## config.mk

```make
export PLATFORM = asap7
export DESIGN_NAME = dump_sequencer
export DESIGN_NICKNAME = d
export VERILOG_FILES = /design/src/rtl/dump_sequencer.sv
export SDC_FILE = /design/constraint.sdc
export NUM_CORES = 1
export LEC_CHECK = 0
export ABC_AREA = 1
export BUFFER_PORTS_ARGS = -buffer_cell BUFx4_ASAP7_75t_R
export CAP_MARGIN = 0
export CELL_PAD_IN_SITES_DETAIL_PLACEMENT = 0
export CELL_PAD_IN_SITES_GLOBAL_PLACEMENT = 2
export CORE_MARGIN = 3
export CORE_UTILIZATION = 33
export CORNER = WC
export DETAILED_ROUTE_END_ITERATION = 12
export PLACE_DENSITY_LB_ADDON = 0.1
export SLEW_MARGIN = 20
export SYNTH_ARGS = -nofsm -noshare
export SYNTH_HDL_FRONTEND = slang
export SYNTH_SLANG_ARGS = --single-unit
```

## constraint.sdc

```tcl
# times in ps, capacitances in fF
create_clock -name clk_i -period 520 [get_ports clk_i]
set_input_delay 104 -clock clk_i [delete_from_list [all_inputs] [get_ports clk_i]]
set_output_delay 104 -clock clk_i [all_outputs]
set_load 5 [all_outputs]
```

## src/rtl/dump_sequencer.sv

```systemverilog
// Dump sequencer: arms a responder, issues timed dump strobes and accumulates
// the channels it reports until the frame completes, aborts or times out.
module dump_sequencer #(
  parameter int N_CH     = 16,
  parameter int ARM_CYC  = 2,
  parameter int DUMP_CYC = 2,
  parameter int GAP_CYC  = 1
) (
  input  logic            clk_i,
  input  logic            rst_i,
  input  logic            start_i,
  input  logic [N_CH-1:0] ch_mask_i,
  input  logic            abort_i,
  input  logic            cycle_done_i,
  input  logic [N_CH-1:0] ch_sel_i,
  output logic [N_CH-1:0] ch_sel_o,
  output logic            arm_o,
  output logic            dump_o,
  output logic            inter_o,
  output logic            busy_o,
  output logic            frame_done_o,
  output logic [N_CH-1:0] served_o,
  output logic            err_o
);

  localparam int CNT_W   = $clog2(N_CH) + 2;
  localparam int MAX_AD  = (ARM_CYC > DUMP_CYC) ? ARM_CYC : DUMP_CYC;
  localparam int MAX_CYC = (MAX_AD > GAP_CYC) ? MAX_AD : GAP_CYC;
  localparam int TMR_W   = (MAX_CYC > 1) ? $clog2(MAX_CYC) : 1;

  localparam logic [TMR_W-1:0] ARM_LAST  = TMR_W'(ARM_CYC - 1);
  localparam logic [TMR_W-1:0] DUMP_LAST = TMR_W'(DUMP_CYC - 1);
  localparam logic [TMR_W-1:0] GAP_LAST  = TMR_W'(GAP_CYC - 1);
  localparam logic [CNT_W-1:0] CNT_LIMIT = CNT_W'(N_CH + 1);

  typedef enum logic [2:0] {
    S_IDLE     = 3'd0,
    S_ARM      = 3'd1,
    S_DUMP_HI  = 3'd2,
    S_DUMP_GAP = 3'd3,
    S_DONE     = 3'd4
  } state_t;

  state_t            r_state;
  logic [TMR_W-1:0]  r_tmr;
  logic [CNT_W-1:0]  r_dump_cnt;
  logic [N_CH-1:0]   r_ch_sel;
  logic [N_CH-1:0]   r_served;
  logic              r_arm;
  logic              r_dump;
  logic              r_inter;
  logic              r_busy;
  logic              r_frame_done;
  logic              r_err;
  logic              w_sel_ok;

  function automatic logic f_onehot(input logic [N_CH-1:0] v);
    return (v != '0) && ((v & (v - N_CH'(1))) == '0);
  endfunction

  // A report is accepted only if it names exactly one requested, not-yet-served channel
  assign w_sel_ok = f_onehot(ch_sel_i) &&
                    ((ch_sel_i & ~r_ch_sel) == '0) &&
                    ((ch_sel_i & r_served) == '0);

  // Frame sequencing state machine with all outputs registered
  always_ff @(posedge clk_i) begin
    if (rst_i) begin
      r_state      <= S_IDLE;
      r_tmr        <= '0;
      r_dump_cnt   <= '0;
      r_ch_sel     <= '0;
      r_served     <= '0;
      r_arm        <= 1'b0;
      r_dump       <= 1'b0;
      r_inter      <= 1'b0;
      r_busy       <= 1'b0;
      r_frame_done <= 1'b0;
      r_err        <= 1'b0;
    end else begin
      r_inter      <= 1'b0;
      r_frame_done <= 1'b0;
      if (abort_i && (r_state != S_IDLE)) begin
        r_state <= S_IDLE;
        r_tmr   <= '0;
        r_arm   <= 1'b0;
        r_dump  <= 1'b0;
        r_inter <= 1'b1;
        r_busy  <= 1'b0;
      end else begin
        case (r_state)
          S_IDLE: begin
            if (start_i) begin
              r_ch_sel   <= ch_mask_i;
              r_served   <= '0;
              r_err      <= 1'b0;
              r_tmr      <= '0;
              r_dump_cnt <= '0;
              r_busy     <= 1'b1;
              if (ch_mask_i != '0) begin
                r_state <= S_ARM;
                r_arm   <= 1'b1;
              end else begin
                r_state <= S_DONE;
              end
            end
          end
          S_ARM: begin
            if (r_tmr == ARM_LAST) begin
              r_state    <= S_DUMP_HI;
              r_tmr      <= '0;
              r_arm      <= 1'b0;
              r_dump     <= 1'b1;
              r_dump_cnt <= r_dump_cnt + CNT_W'(1);
            end else begin
              r_tmr <= r_tmr + TMR_W'(1);
            end
          end
          S_DUMP_HI: begin
            if (r_tmr == DUMP_LAST) begin
              r_state <= S_DUMP_GAP;
              r_tmr   <= '0;
              r_dump  <= 1'b0;
              if (w_sel_ok) begin
                r_served <= r_served | ch_sel_i;
              end else begin
                r_err <= 1'b1;
              end
            end else begin
              r_tmr <= r_tmr + TMR_W'(1);
            end
          end
          S_DUMP_GAP: begin
            if (r_tmr == GAP_LAST) begin
              r_tmr <= '0;
              if (cycle_done_i) begin
                r_state <= S_DONE;
              end else if (r_dump_cnt == CNT_LIMIT) begin
                // Responder never finished: give up without completing the frame
                r_state <= S_IDLE;
                r_err   <= 1'b1;
                r_busy  <= 1'b0;
              end else begin
                r_state    <= S_DUMP_HI;
                r_dump     <= 1'b1;
                r_dump_cnt <= r_dump_cnt + CNT_W'(1);
              end
            end else begin
              r_tmr <= r_tmr + TMR_W'(1);
            end
          end
          S_DONE: begin
            r_state      <= S_IDLE;
            r_frame_done <= 1'b1;
            r_busy       <= 1'b0;
            if (r_served != r_ch_sel) begin
              r_err <= 1'b1;
            end
          end
          default: begin
            r_state <= S_IDLE;
            r_arm   <= 1'b0;
            r_dump  <= 1'b0;
            r_busy  <= 1'b0;
          end
        endcase
      end
    end
  end

  assign ch_sel_o     = r_ch_sel;
  assign served_o     = r_served;
  assign arm_o        = r_arm;
  assign dump_o       = r_dump;
  assign inter_o      = r_inter;
  assign busy_o       = r_busy;
  assign frame_done_o = r_frame_done;
  assign err_o        = r_err;

endmodule

```

==> out/metrics.yaml, run 1 <==
max_slew.worst_pin.slew_ps: 161
clk_path_buf_depth: 2
critPathLaunchType: "register"
routed_wirelength_um: 1840
p_leak_nw: 869
grt_max_degree: 36
syn_area_per_cell_um2: 0.115
placementRows: 49
period_share_pct: 93.1
worstSetupPathType: "reg -> reg"
whs_ps: 71.9
vias_per_cell: 6.65
synth.ff_latch_count: 48
ant_nets: 0
grt_setup_unrepaired: "no"
seq_area_frac_synth_pct: 22.7
syn_inst: 537
worstSetupEndpointType: "register"
cts_root_buffer: "BUFx4"
stdcell_area_um2: 71.7
p_int_mw: 0.253
path_clk_slew_ps: 41
critPathLaunch: "r_state[2]$_SDFFE_PP0P_"
p_sw_mw: 0.218
dr.pass1.iters: 3
finalCriticalPeriod_ps: 484
area_growth_pct: 16.2
cts_tree: "done"
diodes: 0
synth_cell_types: 36
post_drt_wl_per_cell_um: 2.60
ys.flop_type: "DFFHQNx1"
slew_viol_final: 0
hold_viol_final: 0
synth_top_area_share_pct: 22.7
ios: 75
grt-ovfl-total: 0
setup_viol: 0
drcViolationCount: 0
async_flop_share_pct: 0
die_h_um: 19.7
grt_pass1_wl_um: 2690
finalNetCount: 647
dpl_cell_area_um2: 70.9
crit_required_ps: 584
outcome: "finished clean"
fmax_ghz: 2.07
synth_common_cells: "INVx1, NAND2x1, NOR2x1"
setup_tns_ps: 0
gp_congestion: 0.579
drive_above_1_share_pct: 32.2
ctsHoldBuffers: 0
synth_fp_nets: 574
power_frac_seq_pct: 29.4
cts.sinks: 48
total_power_mw: 0.472
port-buffer-count: 74
die_area_um2: 387
yosys.area.top_type: "DFFHQNx1"
cts_buffers: 5
r2r-start: "r_state[2]$_SDFFE_PP0P_"
swShare_pct: 46.2
coreArea_um2: 180
clkPwrFrac_pct: 10.3
insertion_delay_ps: 87
vias: 4713
rrSetupSlack_ps: 36
power_density_nw_per_um2: 6580
first_global_vias: 4440
rr_endpoint: "r_dump_cnt[3]$_SDFFE_PP0P_"
ys_top_cells_by_area: "DFFHQNx1, NAND2x1, NOR2x1, OAI21x1, NAND3x1"
path_max_fanout: 8
yosys_warnings: 1
ctsHtreeMaxLevel: 2
place.detailed.hpwl_um: 1560
die_x_um: 19.7
grt_usage_pct: 5.66
fin_skew_ps: 6.50
cp-endpoint: "r_dump_cnt[3]$_SDFFE_PP0P_"
start_util_pct: 34.3
r2r_cells: 10
min_path_type: "in -> reg"
p_comb_share_pct: 60.3
cts_resized: 0
synth.most_common_cell: "INVx1"
syn_area_um2: 61.8
timing.slew.headroom_pct: 49.7
final_core_util_pct: 39.9
cp.arrival_ps: 548
peakVddDrop_mv: 2.13
cts_setup_buffers: 0
maxCapViolCount: 0
drt-initial-drc-count: 52
-- cell type report --
| cell class | instances | area (um2) |
|---|---|---|
| Fill cell | 973 | 108 |
| Multi-Input combinational cell | 360 | 39.8 |
| Sequential cell | 48 | 14.0 |
| Timing Repair Buffer | 111 | 10.5 |
| Inverter | 84 | 3.83 |
| Tap cell | 98 | 2.86 |
| Clock buffer | 7 | 0.744 |
| Clock inverter | 1 | 0.0729 |
-- worst min path at each step --
stage	startpoint	end	slack [ps]	depth (start not counted)
floorplan	err_o$_SDFFE_PP0P_	err_o$_SDFFE_PP0P_	76	1
global placement	err_o$_SDFFE_PP0P_	err_o$_SDFFE_PP0P_	80	1
detailed placement	err_o$_SDFFE_PP0P_	err_o$_SDFFE_PP0P_	80	1
CTS	rst_i	served_o[8]$_SDFFE_PP0P_	69	2
global route	ch_mask_i[13]	ch_sel_o[13]$_SDFFE_PP0P_	66	2
finish	rst_i	served_o[8]$_SDFFE_PP0P_	72	2
-- worst max-delay path: stages (launching register included) --
cell and delay (ps):
DFFHQNx1 121, NAND2x1 48, INVx1 35, NAND2x1 35, INVx1 23, NAND3x1 33, NAND3x1 21, NOR2x1 31
INVx1 40, OR3x1 54, AOI21x1 19
-- metrics by stage --
step           worst slack, ps  std cells
2_1_floorplan             1.25        537
3_3_place_gp             -24.9        701
3_5_place_dp             -23.4        701
4_1_cts                   42.6        709
5_1_grt                   23.1        709
6_report                  36.1        709
-- layer usage --
layer	routed length (um)	GRT usage, %	up-vias
M7	0	0	-
M5	66	1.49	0
M1	-	-	1901
M4	200	3.06	39
M3	766	9.79	192
M2	807	13.4	2581
M6	0	0	0
-- cell usage in the layout (no fill, tap or decap), drive strengths merged --
master / netlist / layout
AND2: 4 / 4
AND3: 9 / 9
AND4: 3 / 3
AND5: 1 / 1
AO21: 9 / 9
AO22: 5 / 5
AOI21: 31 / 31
AOI211: 1 / 1
AOI22: 16 / 16
BUF: 45 / 118
DFFHQN: 48 / 48
INV: 84 / 85
MAJ: 1 / 1
NAND2: 73 / 73
NAND3: 27 / 27
NOR2: 62 / 62
NOR3: 6 / 6
OA21: 28 / 28
OA211: 18 / 18
OAI21: 38 / 38
OAI22: 8 / 8
OR3: 3 / 3
OR4: 7 / 7
OR5: 1 / 1
XNOR2: 3 / 3
XOR2: 6 / 6
-- sequential cells by signal, indices dropped and copies added, names as in the netlist, 3 cells and up --
register    count
ch_sel_o       16
served_o       16
r_dump_cnt      6
r_state         3
-- power groups by stage --
| stage | combinational (mW) | sequential, mW | clock [mW] |
|---|---|---|---|
| after CTS | 0.287 | 0.139 | 0.0495 |
| after global placement | 0.287 | 0.143 | 0 |
| after floorplan | 0.232 | 0.137 | 0 |
| final | 0.285 | 0.139 | 0.0485 |
| after global routing | 0.299 | 0.140 | 0.0527 |
| after detailed placement | 0.286 | 0.143 | 0 |
-- cell families after synthesis --
logic type / count (synthesis) / share of synthesized area (%)
AND/OR/NAND/NOR: 196 / 32.5
AO/OA/AOI/OAI: 154 / 29.4
buffers and inverters: 129 / 12.9
flip-flops: 48 / 22.7
XOR/XNOR: 9 / 2.34
adder cells (fa/ha/maj): 1 / 0.212
Note: power is estimated with default switching activity, not from simulation.
==> run 2, diff against run 1 <==
--- a/config.mk
+++ b/config.mk
@@ -10,7 +10,7 @@
 export CAP_MARGIN = 0
 export CELL_PAD_IN_SITES_DETAIL_PLACEMENT = 0
 export CELL_PAD_IN_SITES_GLOBAL_PLACEMENT = 2
-export CORE_MARGIN = 3
+export CORE_MARGIN = 1
 export CORE_UTILIZATION = 33
 export CORNER = WC
 export DETAILED_ROUTE_END_ITERATION = 12
==> out/metrics.yaml, run 2 (synthesis gave the netlist of run 1 again) <==
port-buffer-count: 74
vias_per_cell: 6.72
insertion_delay_ps: 86
routed_wirelength_um: 1730
cp_cell_sequence: "INVx1 -> AND3x2 -> INVx2 -> OR4x1 -> NAND2x1 -> INVx1 -> BUFx2 -> OAI21x1 -> AOI21x1"
worstSetupEndpointType: "register"
placementRows: 50
ctsHoldBuffers: 0
critPathLaunchType: "register"
place.detailed.hpwl_um: 1460
cts.sinks: 48
period_share_pct: 94.1
cpMaxStageDelayCell: "DFFHQNx1"
cts_buffers: 5
hold_viol_final: 0
setup_viol: 0
ctsHtreeMaxLevel: 2
cts_root_buffer: "BUFx4"
cp_common_cell: "INVx1"
drt-initial-drc-count: 92
setup_tns_ps: 0
diodes: 0
clk_path_buf_depth: 2
crit_required_ps: 601
grt_max_degree: 22
ant_nets: 0
ios: 75
stdcell_count: 716
die_area_um2: 246
die_x_um: 15.7
start_util_pct: 33.6
fmax_ghz: 2.04
cts_tree: "done"
peakVddDrop_mv: 2.25
power_density_nw_per_um2: 6760
vias: 4809
outcome: "finished clean"
grt_setup_unrepaired: "no"
maxCapViolCount: 0
cp.arrival_ps: 570
final_common_cell: "BUFx4"
min_path_type: "in -> reg"
p_leak_nw: 895
slew_viol_final: 0
grt-ovfl-total: 0
dr.pass1.iters: 4
path_clk_slew_ps: 47
post_drt_wl_per_cell_um: 2.42
max_slew.worst_pin.slew_ps: 186
finalNetCount: 652
layout_common_cells: "BUFx4, INVx1, NAND2x1"
fin_skew_ps: 7.08
grt_pass1_wl_um: 2600
grt_usage_pct: 8.61
path_max_fanout: 9
critPathTopFamily: "simple AND/OR/NAND/NOR gates"
coreArea_um2: 184
gp_congestion: 0.600
cpPeakStageDelay_ps: 100
drcViolationCount: 0
first_global_vias: 4593
die_h_um: 15.7
dp.cells: 706
dp_slack_ps: -14.4
finalWorstSetupSlack_ps: 30.5
path_buf_inv: 4
final_core_util_pct: 39.7
area_growth_pct: 18.1
finalCriticalPeriod_ps: 490
timing.slew.headroom_pct: 42.0
drive_above_1_share_pct: 33.0
worstSetupPathType: "reg -> reg"
[run 2: cell types whose count changed in the layout (fill, tap and decap cells not counted)]
| cell | delta |
|---|---|
| BUFx10 | +1 |
| BUFx24 | +1 |
| BUFx4f | -2 |
| BUFx6f | +5 |
| INVx1 | -1 |
| INVx2 | +1 |
[run 2: cell type report]
cell class / count / area, um2
Sequential cell: 48 / 14.0
Timing Repair Buffer: 116 / 11.2
Clock inverter: 1 / 0.0729
Clock buffer: 7 / 1.15
Inverter: 84 / 3.85
Multi-Input combinational cell: 360 / 39.8
Fill cell: 1017 / 111
Tap cell: 100 / 2.92
[run 2: path summary, 6_finish.rpt]
kind / from / endpoint / slack, ps / cells after the start
setup / recovery: r_state[1]$_SDFFE_PP0P_ / served_o[2]$_SDFFE_PP0P_ / 30 / 9
setup reg to reg: r_state[1]$_SDFFE_PP0P_ / served_o[2]$_SDFFE_PP0P_ / 30 / 9
hold / removal: ch_mask_i[13] / ch_sel_o[13]$_SDFFE_PP0P_ / 73 / 2
hold reg to reg: err_o$_SDFFE_PP0P_ / err_o$_SDFFE_PP0P_ / 87 / 1
[run 2: metal layers]
layer | routed length, um | vias up | global-route usage, %
M1 | - | 1911 | -
M2 | 702 | 2649 | 19.4
M3 | 891 | 203 | 18.6
M4 | 94 | 46 | 1.57
M5 | 45 | 0 | 1.75
M6 | 0 | 0 | 0
M7 | 0 | - | 0
[run 2: repair_timing]
item	4_1_cts	5_1_grt
setup buffers	0	2
endpoints found under the setup margin	0	4
gates resized for setup	0	1
hold endpoints to repair	0	0
[run 2: stage by stage]
step | power [mW] | instance area, um2 | hold slack, ps
final | 0.493 | 73.0 | 73.4
after global placement | 0.432 | 71.5 | 92.4
after floorplan | 0.369 | 61.8 | 76.3
after CTS | 0.495 | 72.7 | 71.5
after global routing | 0.511 | 73.0 | 67.7
after detailed placement | 0.430 | 71.5 | 92.6
[run 2: power breakdown]
part	leakage [nW]	internal (mW)	switching [mW]	total (mW)
Sequential	127	0.116	0.0218	0.138
Combinational	745	0.121	0.168	0.290
Clock	23.5	0.0357	0.0299	0.0657
Total	895	0.272	0.220	0.493
==> run 3, diff against run 2 <==
--- a/config.mk
+++ b/config.mk
@@ -14,7 +14,7 @@
 export CORE_UTILIZATION = 33
 export CORNER = WC
 export DETAILED_ROUTE_END_ITERATION = 12
-export PLACE_DENSITY_LB_ADDON = 0.1
+export PLACE_DENSITY_LB_ADDON = 0.2
 export SLEW_MARGIN = 20
 export SYNTH_ARGS = -nofsm -noshare
 export SYNTH_HDL_FRONTEND = slang
==> out/metrics.yaml, run 3 (synthesis gave the netlist of run 1 again) <==
wl_m3_um: 758
finalCriticalPeriod_ps: 489
routed_wirelength_um: 1700
crit_required_ps: 602
cts_tree: "done"
die_area_um2: 246
ios: 75
p_leak_nw: 890
placementRows: 50
timing.slew.headroom_pct: 50.1
setup_tns_ps: 0
max_slew.worst_pin.slew_ps: 160
m4_length_um: 140
worstSetupEndpointType: "register"
layout_common_cells: "BUFx4, INVx1, NAND2x1"
diodes: 0
hold_viol_final: 0
post_drt_wl_per_cell_um: 2.37
cts_buffers: 5
setup_viol: 0
power_density_nw_per_um2: 6670
vias_per_cell: 6.81
peakVddDrop_mv: 1.97
path_clk_slew_ps: 44
maxCapViolCount: 0
gp_congestion: 0.600
ctsHtreeMaxLevel: 2
cp.arrival_ps: 571
grt_max_degree: 36
stdcell_area_um2: 72.7
drcViolationCount: 0
grt-ovfl-total: 0
grt_usage_pct: 8.42
final_common_cell: "BUFx4"
vias: 4876
die_x_um: 15.7
clk_path_buf_depth: 2
nFillCells: 991
slew_viol_final: 0
period_share_pct: 94.0
insertion_delay_ps: 87
final_core_util_pct: 39.6
path_max_fanout: 16
drt-initial-drc-count: 81
cts_setup_buffers: 0
dr.pass1.iters: 4
finalNetCount: 652
wl_m2_um: 763
coreArea_um2: 184
fmax_ghz: 2.05
worstSetupPathType: "reg -> reg"
first_global_vias: 4587
grt_setup_unrepaired: "no"
area_growth_pct: 17.8
start_util_pct: 33.6
place.detailed.hpwl_um: 1400
outcome: "finished clean"
cts_root_buffer: "BUFx4"
grt_pass1_wl_um: 2540
dpl_cell_area_um2: 71.6
ctsHoldBuffers: 0
cts.sinks: 48
die_h_um: 15.7
critPathLaunchType: "register"
min_path_type: "in -> reg"
drive_above_1_share_pct: 32.8
cts_resized: 0
ant_nets: 0
fin_skew_ps: 6.41
whs_ps: 72.7
port-buffer-count: 74
==> run 3: final cells by class <==
type | instances | area [um2] | area share [%]
clock buffers | 8 | 1.14 | 1.56
multi-input cells | 360 | 39.8 | 54.7
flip-flops and latches | 48 | 14.0 | 19.2
repair buffers | 116 | 11.1 | 15.2
inverters | 84 | 3.83 | 5.27
well taps | 100 | 2.92 | 4.01
==> run 3: through the flow <==
stage	std cells	total power, mW	worst slack, ps
final	716	0.485	31.2
after global routing	716	0.504	4.44
after CTS	716	0.488	26.9
after detailed placement	708	0.427	16.3
after global placement	708	0.428	20.1
after floorplan	537	0.369	1.25
==> run 3: report_power, final <==
group	internal, mW	total, mW	switching, mW
logic	0.118	0.285	0.167
clock network	0.0329	0.0620	0.0291
registers	0.116	0.138	0.0220
total	0.267	0.485	0.218
==> run 3: worst paths after layout <==
kind	from	end	slack, ps	cells past startpoint
worst max-delay path	r_state[1]$_SDFFE_PP0P_	served_o[3]$_SDFFE_PP0P_	31	9
worst min register to register	err_o$_SDFFE_PP0P_	err_o$_SDFFE_PP0P_	79	1
worst max register to register	r_state[1]$_SDFFE_PP0P_	served_o[3]$_SDFFE_PP0P_	31	9
worst min-delay path	rst_i	served_o[0]$_SDFFE_PP0P_	73	2
==> run 3: critical path: stages, from the launching register on <==
cell and delay, ps:
DFFHQNx1 111, INVx1 40, AND3x2 57, INVx2 25
OR4x1 57, NAND2x1 44, INVx1 23, BUFx3 63
OAI21x1 37, AOI21x1 21
==> run 3: layer usage <==
| metal | GRT usage [%] | share of wire (%) |
|---|---|---|
| M2 | 21.3 | 45 |
| M5 | 1.63 | 2.1 |
| M3 | 15.6 | 45 |
| M4 | 2.44 | 8.2 |
| M6 | 0 | 0 |
| M7 | 0 | 0 |
